## src/rtl/mem_arbiter.sv

```systemverilog
// mem_arbiter: shares one single-port RAM between a CPU (read plus posted
// writes through a 1-entry write buffer) and a video read port.
// The arbiter issues RAM accesses only from IDLE. Read data comes back one
// cycle later and is acknowledged from CPU_RD or VID_RD.
// A starvation counter forces a pending video read to win after
// VID_MAX_WAIT consecutive losses.
// Optional build macro MEM_ARB_WP_EN enables write protection. With it,
// CPU writes below 0x200 are discarded and pulse wp_hit.
module mem_arbiter #(
  parameter int VID_MAX_WAIT = 3
) (
  input  logic        clk,
  input  logic        rst,
  input  logic        cpu_read,
  input  logic [11:0] cpu_read_addr,
  output logic [7:0]  cpu_read_data,
  output logic        cpu_read_ack,
  input  logic        cpu_write,
  input  logic [11:0] cpu_write_addr,
  input  logic [7:0]  cpu_write_data,
  input  logic        vid_read,
  input  logic [11:0] vid_read_addr,
  output logic [7:0]  vid_read_data,
  output logic        vid_read_ack,
  output logic        ram_en,
  output logic        ram_we,
  output logic [11:0] ram_addr,
  output logic [7:0]  ram_wdata,
  input  logic [7:0]  ram_rdata,
  output logic        wr_overflow,
  output logic        wp_hit
);

  localparam int CW = (VID_MAX_WAIT < 1) ? 1 : $clog2(VID_MAX_WAIT + 1);
  localparam logic [CW-1:0] WAIT_MAX = CW'(VID_MAX_WAIT);

  typedef enum logic [1:0] {IDLE, CPU_RD, VID_RD} state_t;

  state_t        state;
  logic [CW-1:0] starve_cnt;
  logic          wb_valid;
  logic [11:0]   wb_addr;
  logic [7:0]    wb_data;
  logic [7:0]    cpu_data_q;
  logic [7:0]    vid_data_q;

  logic          idle_issue;
  logic          grant_wr;
  logic          grant_cpu;
  logic          grant_vid;
  logic          wr_protected;
  logic          wr_accept;
  logic          wr_drop;

  // Arbitration: buffered write first, then CPU, unless the video port has
  // lost VID_MAX_WAIT times in a row.
  always_comb begin
    // NOTE: every signal gets a default first so no path leaves one
    // unassigned and a latch is never inferred.
    idle_issue = (state == IDLE) && !rst;
    grant_wr   = 1'b0;
    grant_cpu  = 1'b0;
    grant_vid  = 1'b0;
    if (idle_issue) begin
      if (wb_valid) begin
        grant_wr = 1'b1;
      end else if (vid_read && (!cpu_read || starve_cnt == WAIT_MAX)) begin
        grant_vid = 1'b1;
      end else if (cpu_read) begin
        grant_cpu = 1'b1;
      end
    end
`ifdef MEM_ARB_WP_EN
    wr_protected = (cpu_write_addr < 12'h200);
`else
    wr_protected = 1'b0;
`endif
    // A slot frees up in the same edge the buffer drains, so a write
    // arriving then is still taken.
    wr_accept = cpu_write && !wr_protected && (!wb_valid || grant_wr);
    wr_drop   = cpu_write && !wr_protected && wb_valid && !grant_wr;
  end

  // RAM port: driven only while IDLE grants an access.
  always_comb begin
    ram_en    = grant_wr || grant_cpu || grant_vid;
    ram_we    = grant_wr;
    ram_wdata = wb_data;
    ram_addr  = '0;
    if (grant_wr) begin
      ram_addr = wb_addr;
    end else if (grant_cpu) begin
      ram_addr = cpu_read_addr;
    end else if (grant_vid) begin
      ram_addr = vid_read_addr;
    end
  end

  // Acks come straight from the registered state. RAM data passes through
  // during the ack cycle and is held afterwards.
  always_comb begin
    cpu_read_ack  = (state == CPU_RD);
    vid_read_ack  = (state == VID_RD);
    cpu_read_data = cpu_read_ack ? ram_rdata : cpu_data_q;
    vid_read_data = vid_read_ack ? ram_rdata : vid_data_q;
  end

  // FSM, starvation counter and held read data.
  always_ff @(posedge clk or posedge rst) begin
    if (rst) begin
      state      <= IDLE;
      starve_cnt <= '0;
      cpu_data_q <= '0;
      vid_data_q <= '0;
    end else begin
      // NOTE: sequential state uses non-blocking assignments so every
      // register samples pre-edge values regardless of statement order.
      case (state)
        IDLE: begin
          if (grant_cpu) begin
            state <= CPU_RD;
          end else if (grant_vid) begin
            state <= VID_RD;
          end
          if (!vid_read || grant_vid) begin
            starve_cnt <= '0;
          end else if (starve_cnt != WAIT_MAX) begin
            starve_cnt <= starve_cnt + 1'b1;
          end
        end
        CPU_RD: begin
          cpu_data_q <= ram_rdata;
          state      <= IDLE;
        end
        VID_RD: begin
          vid_data_q <= ram_rdata;
          state      <= IDLE;
        end
        default: state <= IDLE;
      endcase
    end
  end

  // Write buffer valid flag and sticky overflow.
  always_ff @(posedge clk or posedge rst) begin
    if (rst) begin
      wb_valid    <= 1'b0;
      wr_overflow <= 1'b0;
    end else begin
      if (wr_accept) begin
        wb_valid <= 1'b1;
      end else if (grant_wr) begin
        wb_valid <= 1'b0;
      end
      if (wr_drop) begin
        wr_overflow <= 1'b1;
      end
    end
  end

  // Write buffer payload, loaded together with the valid flag.
  // NOTE: payload registers carry no reset; wb_valid alone says whether
  // their contents mean anything.
  always_ff @(posedge clk) begin
    if (wr_accept) begin
      wb_addr <= cpu_write_addr;
      wb_data <= cpu_write_data;
    end
  end

`ifdef MEM_ARB_WP_EN
  logic wp_hit_q;

  // One-cycle pulse for each discarded protected write.
  always_ff @(posedge clk or posedge rst) begin
    if (rst) begin
      wp_hit_q <= 1'b0;
    end else begin
      wp_hit_q <= cpu_write && wr_protected;
    end
  end

  assign wp_hit = wp_hit_q;
`else
  assign wp_hit = 1'b0;
`endif

endmodule

```

## config.mk

```make
export PLATFORM = asap7
export DESIGN_NAME = mem_arbiter
export DESIGN_NICKNAME = d
export VERILOG_FILES = /design/src/rtl/mem_arbiter.sv
export SDC_FILE = /design/constraint.sdc
export NUM_CORES = 1
export LEC_CHECK = 0
export BUFFER_PORTS_ARGS = -buffer_cell BUFx2_ASAP7_75t_R
export CELL_PAD_IN_SITES_DETAIL_PLACEMENT = 2
export CELL_PAD_IN_SITES_GLOBAL_PLACEMENT = 2
export CORE_UTILIZATION = 33
export CORNER = TC
export DETAILED_ROUTE_END_ITERATION = 10
export PLACE_DENSITY = 0.93
export SETUP_SLACK_MARGIN = 20.0
export SKIP_CTS_REPAIR_TIMING = 1
export SLEW_MARGIN = 0
export SYNTH_ARGS = -nofsm -noshare
export SYNTH_HDL_FRONTEND = slang
export SYNTH_SLANG_ARGS = --single-unit
export TNS_END_PERCENT = 1
```

## constraint.sdc

```tcl
# times in ps, capacitances in fF
create_clock -name clk -period 410 [get_ports clk]
set_input_delay 41 -clock clk [delete_from_list [all_inputs] [get_ports clk]]
set_output_delay 41 -clock clk [all_outputs]
set_load 5 [all_outputs]
```

**Yosys cells after proc, flatten, opt, wreduce, memory -nomap -nowiden**

Cells that the tools add are included.

- Flip-flop bits (word level): 42
- Input port bits: 57
- Output and inout port bits: 42
- Logic and storage cells: 54

- Add/sub/neg operators: 1
- Eq/ne operators: 5
- Muxes and demuxes: 21
- Reductions and logical operators: 19

Operators with widths:

| kind | number |
|---|---|
| two-way mux 12 bit | 3 |
| two-way mux 8 bit | 2 |
| two-way mux 1 bit | 11 |
| two-way mux 2 bit | 5 |
| logical AND 1 bit | 5 |
| zero test 1 bit | 5 |
| logical OR 1 bit | 5 |
| == test 2 bit (second input constant) | 2 |
| nonzero test 2 bit | 2 |
| != test 3 bit (second input constant) | 1 |
| adder 2 x 1 -> 2 bit (second input constant) | 1 |
| == test 2 x 1 -> 1 bit (second input constant) | 1 |
| zero test 2 bit | 1 |
| != test 2 bit (second input constant) | 1 |
| AND reduction 2 bit | 1 |

**Logic depth before layout (Yosys ltp)**

Gate-level depths: netlist of the first run.

- Depth in word-level cells: 9
- Gate-level depth with buffers: 5
- Depth with buffers taken out: 4

**Worst setup path after synthesis of the first run**

Ideal clock, no wire load.

- Kind: register to output
- Start: register state[1]
- End: output ram_addr[1]
- Data arrival time: 229.5 ps
- Data required time: 369.0 ps
- Setup slack: 139.5 ps
- Stages on the path, launching flop included: 6
- Path buffers: 1
- Cell sequence: DFFASRHQNx1 > NAND2x2 > OR3x2 > BUFx3 > NOR2x1 > OR3x2

- Cells in the longest elaborated chain, start to end: 6
- Elaborated cells on any way between the ends: 8
- Those cells by class: mux: 6; reduce/logical: 2

RTL lines:

| item | line | RTL |
|---|---|---|
| start, declared | 39 | `state_t state;` |
| start signal, assigned | 111 | `state <= IDLE;` |
| start signal, assigned | 121 | `state <= CPU_RD;` |
| start signal, assigned | 123 | `state <= VID_RD;` |
| zero test 2 bit (*) | 60 | `idle_issue = (state == IDLE) && !rst;` |
| logical AND 1 bit (*) | 60 |  |
| two-way mux 1 bit | 64 | `if (idle_issue) begin` |
| two-way mux 12 bit | 94 | `end else if (grant_vid) begin` |
| two-way mux 12 bit | 92 | `end else if (grant_cpu) begin` |
| two-way mux 12 bit (*) | 90 | `if (grant_wr) begin` |
| end, declared | 27 | `output logic [11:0] ram_addr,` |

Every way passes the cells marked *; elsewhere a longest branch is shown, timed or not.

**Worst setup path after layout of the first run**

- Start: register state[1]
- End: output ram_addr[0]

Same word-level chain as after synthesis.

==> qor.yml, run 1 <==
routing:
  drt_first_pass_iters: 4
  wirelength_um: 865
  route.vias.total: 2520
  drc_errors: 0
  first_iter_violations: 75
  detail-route-antenna-nets: 0
  routedWlPerCell_um: 2.03
  vias_per_cell: 5.90
cells_and_area:
  antenna-diode-count: 0
  drive_gt1_share_pct: 45.9
  fill_cells: 606
  multiInputGateArea_sq_um: 13.9
  layout.nets: 413
  seqCellArea_sq_um: 14.2
  instances_no_fill: 427
  syn_to_final_growth_pct: 37.9
worst_setup_path:
  worst-setup-path-type: "reg2out"
  endpoint: "ram_addr[0]"
  cp.depth: 5
  crit_family: "simple AND/OR/NAND/NOR gates"
  reg2reg_to: "wb_addr[4]"
  required_ps: 369
  r2r_slack_ps: 155
  worst_path_largest_cell_delay_ps: 94
  worstPathArrival_ps: 331
  timing.rr.start: "state[1]"
  start_kind: "flip-flop"
  reg2reg_depth: 5
  crit_start: "state[1]"
  worst-path-buf-inv: 1
  path_common_cell: "OR3x2"
  critPathSlowestCell: "DFFASRHQNx1"
  crit_path_end_kind: "output port"
  path_cells: "NAND2x2 > OR3x2 > NOR2x1 > OR3x2 > BUFx2"
  crit_path_max_fanout: 13
yosys:
  seq_area_frac_synth_pct: 46.6
  syn_inst: 218
  synthTopCellsByArea: "DFFASRHQNx1, DFFHQNx1, AO21x1, AOI21x1, NOR2x1"
  synth_flop_cell: "DFFASRHQNx1"
  syn_avg_cell_area_sq_um: 0.139
  synth_top_cell_by_area: "DFFASRHQNx1"
  ys_ff_latch: 42
  yosys-top-cells-count: "AO21x1, NOR2x1, DFFASRHQNx1, AOI21x1, DFFHQNx1"
  synth_most_common_cell: "AO21x1"
  ys_types: 25
  synth_top_area_share_pct: 27.4
  netlist_area_sq_um: 30.4
  synth-warning-count: 1
  synthArstFlopShare_pct: 52.4
floorplan:
  die_area_sq_um: 134
  row_count: 35
  ios: 99
  die_x_um: 11.6
  initial_core_util_pct: 33.7
  core_area_sq_um: 90.3
  die_h_um: 11.6
sta:
  hold_viol: 0
  tightestPinTransition_ps: 145
  slew_headroom_pct: 54.6
  finalMaxSlewViolations: 0
  finClkSkew_ps: 5.93
  period_minus_slack_ps: 372
  setup_viol: 0
  setup_tns_ps: 0
  finalCritPeriodShare_pct: 90.6
  grt_setup_unrepaired: "false"
  fmax_ghz: 2.69
placed_design:
  io_buffers: 97
  gp_congestion: 0.539
  dp_hpwl_um: 629
  placedCellCount: 391
status:
  status: "finished clean"
grt:
  grt_pass1_vias: 2615
  overflow: 0
  grt_usage_pct: 7.27
  grt_start_max_net_pins: 27
  grt_first_pass_wirelength_um: 1260
power:
  leakage_nw: 30.9
  ir_drop_v: 0.00216
  power.density_mw_per_mm2: 8850
job:
  drv_cap: 0
cts:
  clock_path_buffers: 2
  cts_root_buf: "BUFx2"
  clk_pin_slew_ps: 45
  tritoncts: "done"
  cts_sinks: 42
  h-tree-depth: 2
  cts_made_buffers: 5
  clk_latency_ps: 57
worst_hold_path:
  min_path_cells: 2
  hp-class: "in2reg"
[metrics by stage]
step / setup WS, ps / utilization (%) / total power, mW / hold WS, ps / cell area (sq um)
2_1_floorplan: 139 / - / 0.267 / 32.0 / 31.3
3_3_place_gp: 105 / 43.2 / 0.305 / 55.9 / 39.0
3_5_place_dp: 100 / 43.2 / 0.308 / 55.7 / 39.0
4_1_cts: 37.4 / 44.1 / 0.367 / -8.99 / 39.9
5_1_grt: 24.5 / 46.4 / 0.384 / 0.0663 / 41.9
6_report: 38.5 / 46.4 / 0.371 / 3.13 / 41.9
[cell families (layout without fill, tap and decap cells)]
logic type,Yosys count,after routing,synth area share (%)
buffers and inverters,33,151,7.53
other,2,23,0.288
DFF,42,42,46.6
AOI/OAI and AO/OA,63,63,20.9
and+or+nand+nor,78,78,24.7
[power breakdown]
| part | total (mW) | switching [mW] | internal, mW | leakage [nW] |
|---|---|---|---|---|
| Clock | 0.0626 | 0.0457 | 0.0169 | 0.688 |
| Combinational | 0.149 | 0.0876 | 0.0617 | 22.0 |
| Sequential | 0.159 | 0.0166 | 0.142 | 8.29 |
[how the worst min path moves through the flow]
stage,to,startpoint
after floorplan,cpu_data_q[0],rst
after global placement,wr_overflow,wr_overflow
after detailed placement,wr_overflow,wr_overflow
after CTS,starve_cnt[0],rst
after global routing,vid_data_q[7],ram_rdata[7]
final,vid_data_q[7],ram_rdata[7]
[final cells by class]
type / instances / share of cell area (%)
clock buffers: 5 / 0.870
well taps: 70 / 4.87
multi-input cells: 141 / 33.0
clock inverters: 3 / 1.18
inverters: 17 / 1.88
tie cells: 23 / 2.40
repair buffers: 126 / 21.9
flip-flops and latches: 42 / 33.8
[flip-flops by register name, summed over array words and instances, names as in the netlist]
register     flops
cpu_data_q       8
ram_wdata        8
starve_cnt       2
state            2
vid_data_q       8
wb_addr         12
wb_valid         1
wr_overflow      1
[layout by cell type (no fill, tap or decap), types with 2 or more instances in the layout]
cell type    synthesis  routed
AND2x2               3       3
AND3x1              13      13
AND4x1               6       6
AND4x2               8       8
AO21x1              35      35
AOI21x1             21      21
BUFx2                5     130
DFFASRHQNx1         22      22
DFFHQNx1            20      20
INVx1               16      16
INVx4                1       3
NAND2x1              2       2
NAND2x2              2       2
NOR2x1              28      28
OAI21x1              4       4
OR3x1                2       2
OR3x2               13      13
TIEHIx1              1      22
[per-layer routing]
metal	routed length, um	track usage [%]	share of wire (%)
M2	304	14.5	35
M3	428	14.2	49
M4	58	2.72	6.7
M5	73	4.47	8.4
M6	0	0	0
M7	0	0	0
(Power assumes the default switching activity.)
==> inputs of run 2 (changes only) <==
--- a/config.mk
+++ b/config.mk
@@ -5,13 +5,14 @@
 export SDC_FILE = /design/constraint.sdc
 export NUM_CORES = 1
 export LEC_CHECK = 0
-export BUFFER_PORTS_ARGS = -buffer_cell BUFx2_ASAP7_75t_R
+export ABC_AREA = 1
 export CELL_PAD_IN_SITES_DETAIL_PLACEMENT = 2
 export CELL_PAD_IN_SITES_GLOBAL_PLACEMENT = 2
-export CORE_UTILIZATION = 33
+export CORE_UTILIZATION = 43
 export CORNER = TC
 export DETAILED_ROUTE_END_ITERATION = 10
-export PLACE_DENSITY = 0.93
+export DONT_BUFFER_PORTS = 1
+export PLACE_DENSITY = 0.92
 export SETUP_SLACK_MARGIN = 20.0
 export SKIP_CTS_REPAIR_TIMING = 1
 export SLEW_MARGIN = 0
==> run 2 against run 1 <==
  * Via count fell by 4.8%
  * Critical endpoint is now ram_addr[2]
  * Largest power group unchanged
  * Synthesized cell count is 14% higher
  * Clock skew decreased by 1.6 ps
==> qor.yml, run 2 <==
cts:
  h-tree-depth: 2  # unchanged
  cts_root_buf: "BUFx2"  # unchanged
  cts_made_buffers: 5  # unchanged
  cts_sinks: 42  # unchanged
  clk_latency_ps: 53  # was 57 ps
  clock_path_buffers: 2  # unchanged
  clk_pin_slew_ps: 39  # was 45 ps
  tritoncts: "done"  # unchanged
power:
  leakage_nw: 27.4  # was 30.9 nW
  ir_drop_v: 0.00213  # was 0.00216 V
  combPwrFrac_pct: 37.7  # was 40.3%
  swShare_pct: 39.3  # was 40.4%
  switching_power_mw: 0.144  # was 0.150 mW
  p_int_mw: 0.223  # was 0.221 mW
  power.density_mw_per_mm2: 8700  # was 8850 mW/mm^2
  sequentialPowerShare_pct: 42.8  # about the same
  clockPowerShare_pct: 19.5  # was 16.9%
worst_setup_path:
  path_common_cell: "NAND3x1"  # was OR3x2
  r2r_slack_ps: 101  # was 155 ps
  required_ps: 369  # about the same
  cp.depth: 4  # was 5
  timing.rr.start: "state[1]"  # unchanged
  worst_path_largest_cell_delay_ps: 86  # was 94 ps
  path_cells: "NAND2x2 > NOR3x2 > NAND3x1 > NAND3x1"  # was NAND2x2 > OR3x2 > NOR2x1 > OR3x2 > BUFx2
  crit_path_max_fanout: 17  # was 13
  crit_start: "state[1]"  # unchanged
  endpoint: "ram_addr[2]"  # was ram_addr[0]
  worst-setup-path-type: "reg2out"  # unchanged
  crit_family: "simple AND/OR/NAND/NOR gates"  # unchanged
  crit_path_end_kind: "output port"  # unchanged
  start_kind: "flip-flop"  # unchanged
  reg2reg_to: "wb_addr[3]"  # was wb_addr[4]
  worstPathArrival_ps: 332  # was 331 ps
  critPathSlowestCell: "DFFASRHQNx1"  # unchanged
  worst-path-buf-inv: 0  # was 1
  reg2reg_depth: 7  # was 5
routing:
  wirelength_um: 849  # was 865 um
  routedWlPerCell_um: 2.26  # was 2.03 um
  vias_per_cell: 6.38  # was 5.90
  drt_first_pass_iters: 3  # was 4
  route.vias.total: 2399  # was 2520
  detail-route-antenna-nets: 0  # unchanged
  drc_errors: 0  # unchanged
  first_iter_violations: 94  # was 75
grt:
  overflow: 0  # unchanged
  grt_first_pass_wirelength_um: 1130  # was 1260 um
  grt_usage_pct: 7.09  # was 7.27%
  grt_start_max_net_pins: 42  # was 27
  grt_pass1_vias: 2203  # was 2615
floorplan:
  die_area_sq_um: 126  # was 134 sq um
  row_count: 33  # was 35
  core_area_sq_um: 81.8  # was 90.3 sq um
  ios: 99  # unchanged
  initial_core_util_pct: 44.7  # was 33.7%
  die_x_um: 11.2  # was 11.6 um
  die_h_um: 11.2  # was 11.6 um
sta:
  finalCritPeriodShare_pct: 91.0  # was 90.6%
  finalMaxSlewViolations: 0  # unchanged
  slew_headroom_pct: 49.0  # was 54.6%
  setup_viol: 0  # unchanged
  finClkSkew_ps: 4.33  # was 5.93 ps
  fmax_ghz: 2.68  # was 2.69 GHz
  setup_tns_ps: 0  # unchanged
  period_minus_slack_ps: 373  # was 372 ps
  layout_setup_ws_ps: 37.1  # was 38.5 ps
  grt_setup_unrepaired: "true"  # was false
  hold_viol: 0  # unchanged
  tightestPinTransition_ps: 163  # was 145 ps
  hold_ws_ps: 4.89  # was 3.13 ps
cells_and_area:
  final_cell_mix: "NAND3x1, BUFx2, AO21x1, NAND2x1"  # was BUFx2, AO21x1, NOR2x1, DFFASRHQNx1, TIEHIx1
  antenna-diode-count: 0  # unchanged
  drive_gt1_share_pct: 22.9  # was 45.9%
  stdcell_area_sq_um: 42.3  # was 41.9 sq um
  final_common_cell: "NAND3x1"  # was BUFx2
  largest_reg_flops: 12  # unchanged
  layout.nets: 366  # was 413
  syn_to_final_growth_pct: 15.8  # was 37.9%
  regMostFlops: "wb_addr"  # unchanged
placed_design:
  io_buffers: 0  # was 97
  placed_area_sq_um: 37.5  # was 39.0 sq um
  gp_congestion: 0.555  # was 0.539
  dp_hpwl_um: 579  # was 629 um
  post-place-ws_ps: 66.3  # was 100 ps
yosys:
  synth_flop_cell: "DFFASRHQNx1"  # unchanged
  synth_top_area_share_pct: 25.0  # was 27.4%
  synth-warning-count: 1  # unchanged
  ys_types: 23  # was 25
  synth_top_cell_by_area: "NAND3x1"  # was DFFASRHQNx1
  ys_ff_latch: 42  # unchanged
  seq_area_frac_synth_pct: 38.8  # was 46.6%
  synthArstFlopShare_pct: 52.4  # unchanged
  synth_most_common_cell: "NAND3x1"  # was AO21x1
  syn_inst: 248  # was 218
  yosys-top-cells-count: "NAND3x1, AO21x1, NAND2x1, DFFASRHQNx1"  # was AO21x1, NOR2x1, DFFASRHQNx1, AOI21x1, DFFHQNx1
  synthTopCellsByArea: "NAND3x1, DFFASRHQNx1, DFFHQNx1, AO21x1, NAND2x1"  # was DFFASRHQNx1, DFFHQNx1, AO21x1, AOI21x1, NOR2x1
  netlist_area_sq_um: 36.5  # was 30.4 sq um
  syn_avg_cell_area_sq_um: 0.147  # was 0.139 sq um
status:
  status: "finished clean"  # unchanged
worst_hold_path:
  hp-class: "in2reg"  # unchanged
job:
  drv_cap: 0  # unchanged
-- run 2: cell type report --
| class | instances | area [sq um] |
|---|---|---|
| inverter | 21 | 0.948 |
| clock buffer | 8 | 0.816 |
| timing repair buffer | 53 | 4.05 |
| tie | 23 | 1.01 |
| fill | 549 | 39.5 |
| tap | 66 | 1.92 |
| multi-input combinational | 163 | 19.4 |
| sequential | 42 | 14.2 |
-- run 2: worst min-delay path by stage --
stage                                  from             to  slack (ps)  depth (start not counted)
after global routing           ram_rdata[1]  cpu_data_q[1]         0.6                          1
after CTS                               rst    wr_overflow         -23                          1
after floorplan           cpu_write_data[0]   ram_wdata[0]          53                          2
after detailed placement                rst       wb_valid          43                          1
final                          ram_rdata[1]  cpu_data_q[1]           5                          1
after global placement                  rst       wb_valid          42                          1
-- run 2: cell families after synthesis --
| logic type | after synthesis | synth area share [%] |
|---|---|---|
| other | 2 | 0.239 |
| and+or+nand+nor | 118 | 41.1 |
| AOI/OAI and AO/OA | 44 | 11.1 |
| DFF | 42 | 38.8 |
| buffers and inverters | 42 | 8.78 |
-- run 2: per-layer routing --
layer  wire length (um)  vias to the layer above  share of wire [%]  track usage [%]
M3                  415                      135                 49             13.5
M5                   64                        0                7.5             3.75
M1                    -                      925                  -                -
M4                   66                       74                7.8             3.36
M6                    0                        0                  0                0
M7                    0                        -                  0                0
M2                  302                     1265                 36             14.3
-- run 2: power by group through the flow --
stage          registers [mW]  clock network, mW  logic [mW]
2_1_floorplan           0.159                  0       0.123
3_5_place_dp            0.162                  0       0.123
5_1_grt                 0.159             0.0762       0.145
3_3_place_gp            0.161                  0       0.121
4_1_cts                 0.158             0.0729       0.123
6_report                0.157             0.0719       0.139
-- run 2: worst reg2reg max path, stage by stage, from the launching register on --
cell	delay (ps)
DFFASRHQNx1	84
AND2x4	33
AO21x2	63
BUFx6f	50
NAND3x1	17
BUFx2	23
NAND2x1	12
BUFx2	19
-- run 2: per-stage QoR --
stage,power [mW],cells,util (%)
finish,0.368,376,51.7
detailed placement,0.285,317,45.8
floorplan,0.283,269,-
global route,0.380,376,51.7
CTS,0.354,325,46.8
global placement,0.282,317,45.8
==> inputs of run 3 (changes only) <==
--- a/config.mk
+++ b/config.mk
@@ -6,7 +6,7 @@
 export NUM_CORES = 1
 export LEC_CHECK = 0
 export ABC_AREA = 1
-export CELL_PAD_IN_SITES_DETAIL_PLACEMENT = 2
+export CELL_PAD_IN_SITES_DETAIL_PLACEMENT = 1
 export CELL_PAD_IN_SITES_GLOBAL_PLACEMENT = 2
 export CORE_UTILIZATION = 43
 export CORNER = TC
==> run 3 against run 2 <==
  * Core utilization increased by 1.1 points
  * Hold slack improved by 0.71 ps
  * Clock power decreased by 0.8%
  * Total power is 0.54% higher
==> qor.yml, run 3 (synthesis gave the netlist of run 2 again) <==
grt:
  overflow: 0  # unchanged
  grt_start_max_net_pins: 42  # unchanged
  grt_first_pass_wirelength_um: 1090  # was 1130 um
  grt_usage_pct: 6.83  # was 7.09%
  grt_pass1_vias: 2137  # was 2203
sta:
  slew_headroom_pct: 49.9  # was 49.0%
  hold_ws_ps: 5.60  # was 4.89 ps
  setup_viol: 0  # unchanged
  finalMaxSlewViolations: 0  # unchanged
  grt_setup_unrepaired: "false"  # was true
  finalCritPeriodShare_pct: 90.9  # was 91.0%
  period_minus_slack_ps: 373  # about the same
  fmax_ghz: 2.68  # about the same
  tightestPinTransition_ps: 160  # was 163 ps
  finClkSkew_ps: 4.17  # was 4.33 ps
  hold_viol: 0  # unchanged
  setup_tns_ps: 0  # unchanged
routing:
  wirelength_um: 790  # was 849 um
  route.vias.total: 2447  # was 2399
  drt_first_pass_iters: 4  # was 3
  routedWlPerCell_um: 2.03  # was 2.26 um
  first_iter_violations: 70  # was 94
  vias_per_cell: 6.29  # was 6.38
  detail-route-antenna-nets: 0  # unchanged
  drc_errors: 0  # unchanged
floorplan:
  row_count: 33  # unchanged
  initial_core_util_pct: 44.7  # unchanged
  die_x_um: 11.2  # unchanged
  ios: 99  # unchanged
  die_area_sq_um: 126  # unchanged
  die_h_um: 11.2  # unchanged
  core_area_sq_um: 81.8  # unchanged
power:
  ir_drop_v: 0.00203  # was 0.00213 V
  power.density_mw_per_mm2: 8570  # was 8700 mW/mm^2
  leakage_nw: 28.4  # was 27.4 nW
cts:
  cts_made_buffers: 5  # unchanged
  clock_path_buffers: 2  # unchanged
  h-tree-depth: 2  # unchanged
  cts_root_buf: "BUFx2"  # unchanged
  clk_pin_slew_ps: 38  # was 39 ps
  cts_sinks: 42  # unchanged
  tritoncts: "done"  # unchanged
  clk_latency_ps: 53  # about the same
worst_setup_path:
  worst-setup-path-type: "reg2out"  # unchanged
  crit_path_end_kind: "output port"  # unchanged
  worst_path_largest_cell_delay_ps: 86  # about the same
  path_common_cell: "NAND3x1"  # unchanged
  crit_path_max_fanout: 17  # unchanged
  required_ps: 369  # about the same
  r2r_slack_ps: 103  # was 101 ps
  path_cells: "NAND2x2 > NOR3x2 > NAND3x1 > NAND3x1"  # unchanged
  start_kind: "flip-flop"  # unchanged
  critPathSlowestCell: "DFFASRHQNx1"  # unchanged
  worstPathArrival_ps: 332  # about the same
  worst-path-buf-inv: 0  # unchanged
  crit_family: "simple AND/OR/NAND/NOR gates"  # unchanged
cells_and_area:
  instances_no_fill: 389  # was 376
  antenna-diode-count: 0  # unchanged
  stdcell_area_sq_um: 43.2  # was 42.3 sq um
  final_cell_mix: "BUFx2, NAND3x1, AO21x1, NAND2x1"  # was NAND3x1, BUFx2, AO21x1, NAND2x1
  syn_to_final_growth_pct: 18.2  # was 15.8%
  fill_cells: 586  # was 549
  layout.nets: 379  # was 366
  regMostFlops: "wb_addr"  # unchanged
  largest_reg_flops: 12  # unchanged
  final_common_cell: "BUFx2"  # was NAND3x1
  drive_gt1_share_pct: 26.0  # was 22.9%
placed_design:
  dp_hpwl_um: 551  # was 579 um
  placedCellCount: 317  # unchanged
  placed_area_sq_um: 37.5  # unchanged
  io_buffers: 0  # unchanged
  gp_congestion: 0.555  # unchanged
job:
  drv_cap: 0  # unchanged
status:
  status: "finished clean"  # unchanged
worst_hold_path:
  hp-class: "in2reg"  # unchanged
-- run 3: worst paths after layout --
path	start	end	depth (start not counted)
min reg2reg	wr_overflow	wr_overflow	1
min	ram_rdata[1]	cpu_data_q[1]	1
min in group asynchronous	rst	wr_overflow	3
max reg2reg	state[1]	ram_wdata[0]	7
max in group asynchronous	rst	starve_cnt[0]	3
max	state[1]	ram_addr[7]	4
-- run 3: metal layers --
layer  part of all wire, %  track usage [%]  up-vias  routed length (um)
M7                       0                0        -                   0
M6                       0                0        0                   0
M5                     9.2             4.12        0                  73
M4                     9.4             3.55       70                  74
M3                      46             12.3      140                 363
M2                      35             13.9     1285                 279
M1                       -                -      952                   -
-- run 3: area by class of cell --
class	count	area, sq um	share of cell area [%]
well taps	66	1.92	4.46
clock buffers	8	0.816	1.89
tie cells	23	1.01	2.33
repair buffers	66	4.93	11.4
multi-input cells	163	19.4	44.9
inverters	21	0.948	2.20
flip-flops and latches	42	14.2	32.8
-- run 3: worst register-to-register path, stage by stage (launching register included) --
cell and delay [ps]:
DFFASRHQNx1 84, AND2x4 33, AO21x2 62, BUFx6f 50, NAND3x1 15, BUFx2 22
NAND2x1 12, BUFx2 19
-- run 3: report_power, final --
group	switching [mW]	total, mW	internal, mW
Combinational	0.0916	0.141	0.0497
Clock	0.0382	0.0713	0.0332
Sequential	0.0136	0.157	0.144
Total	0.143	0.370	0.226
-- run 3: through the flow --
step | total power, mW | worst slack [ps] | util [%]
finish | 0.370 | 37.4 | 52.8
global route | 0.382 | 23.5 | 52.8
global placement | 0.282 | 72.7 | 45.8
CTS | 0.353 | 4.37 | 46.8
floorplan | 0.283 | 146 | -
detailed placement | 0.284 | 69.3 | 45.8
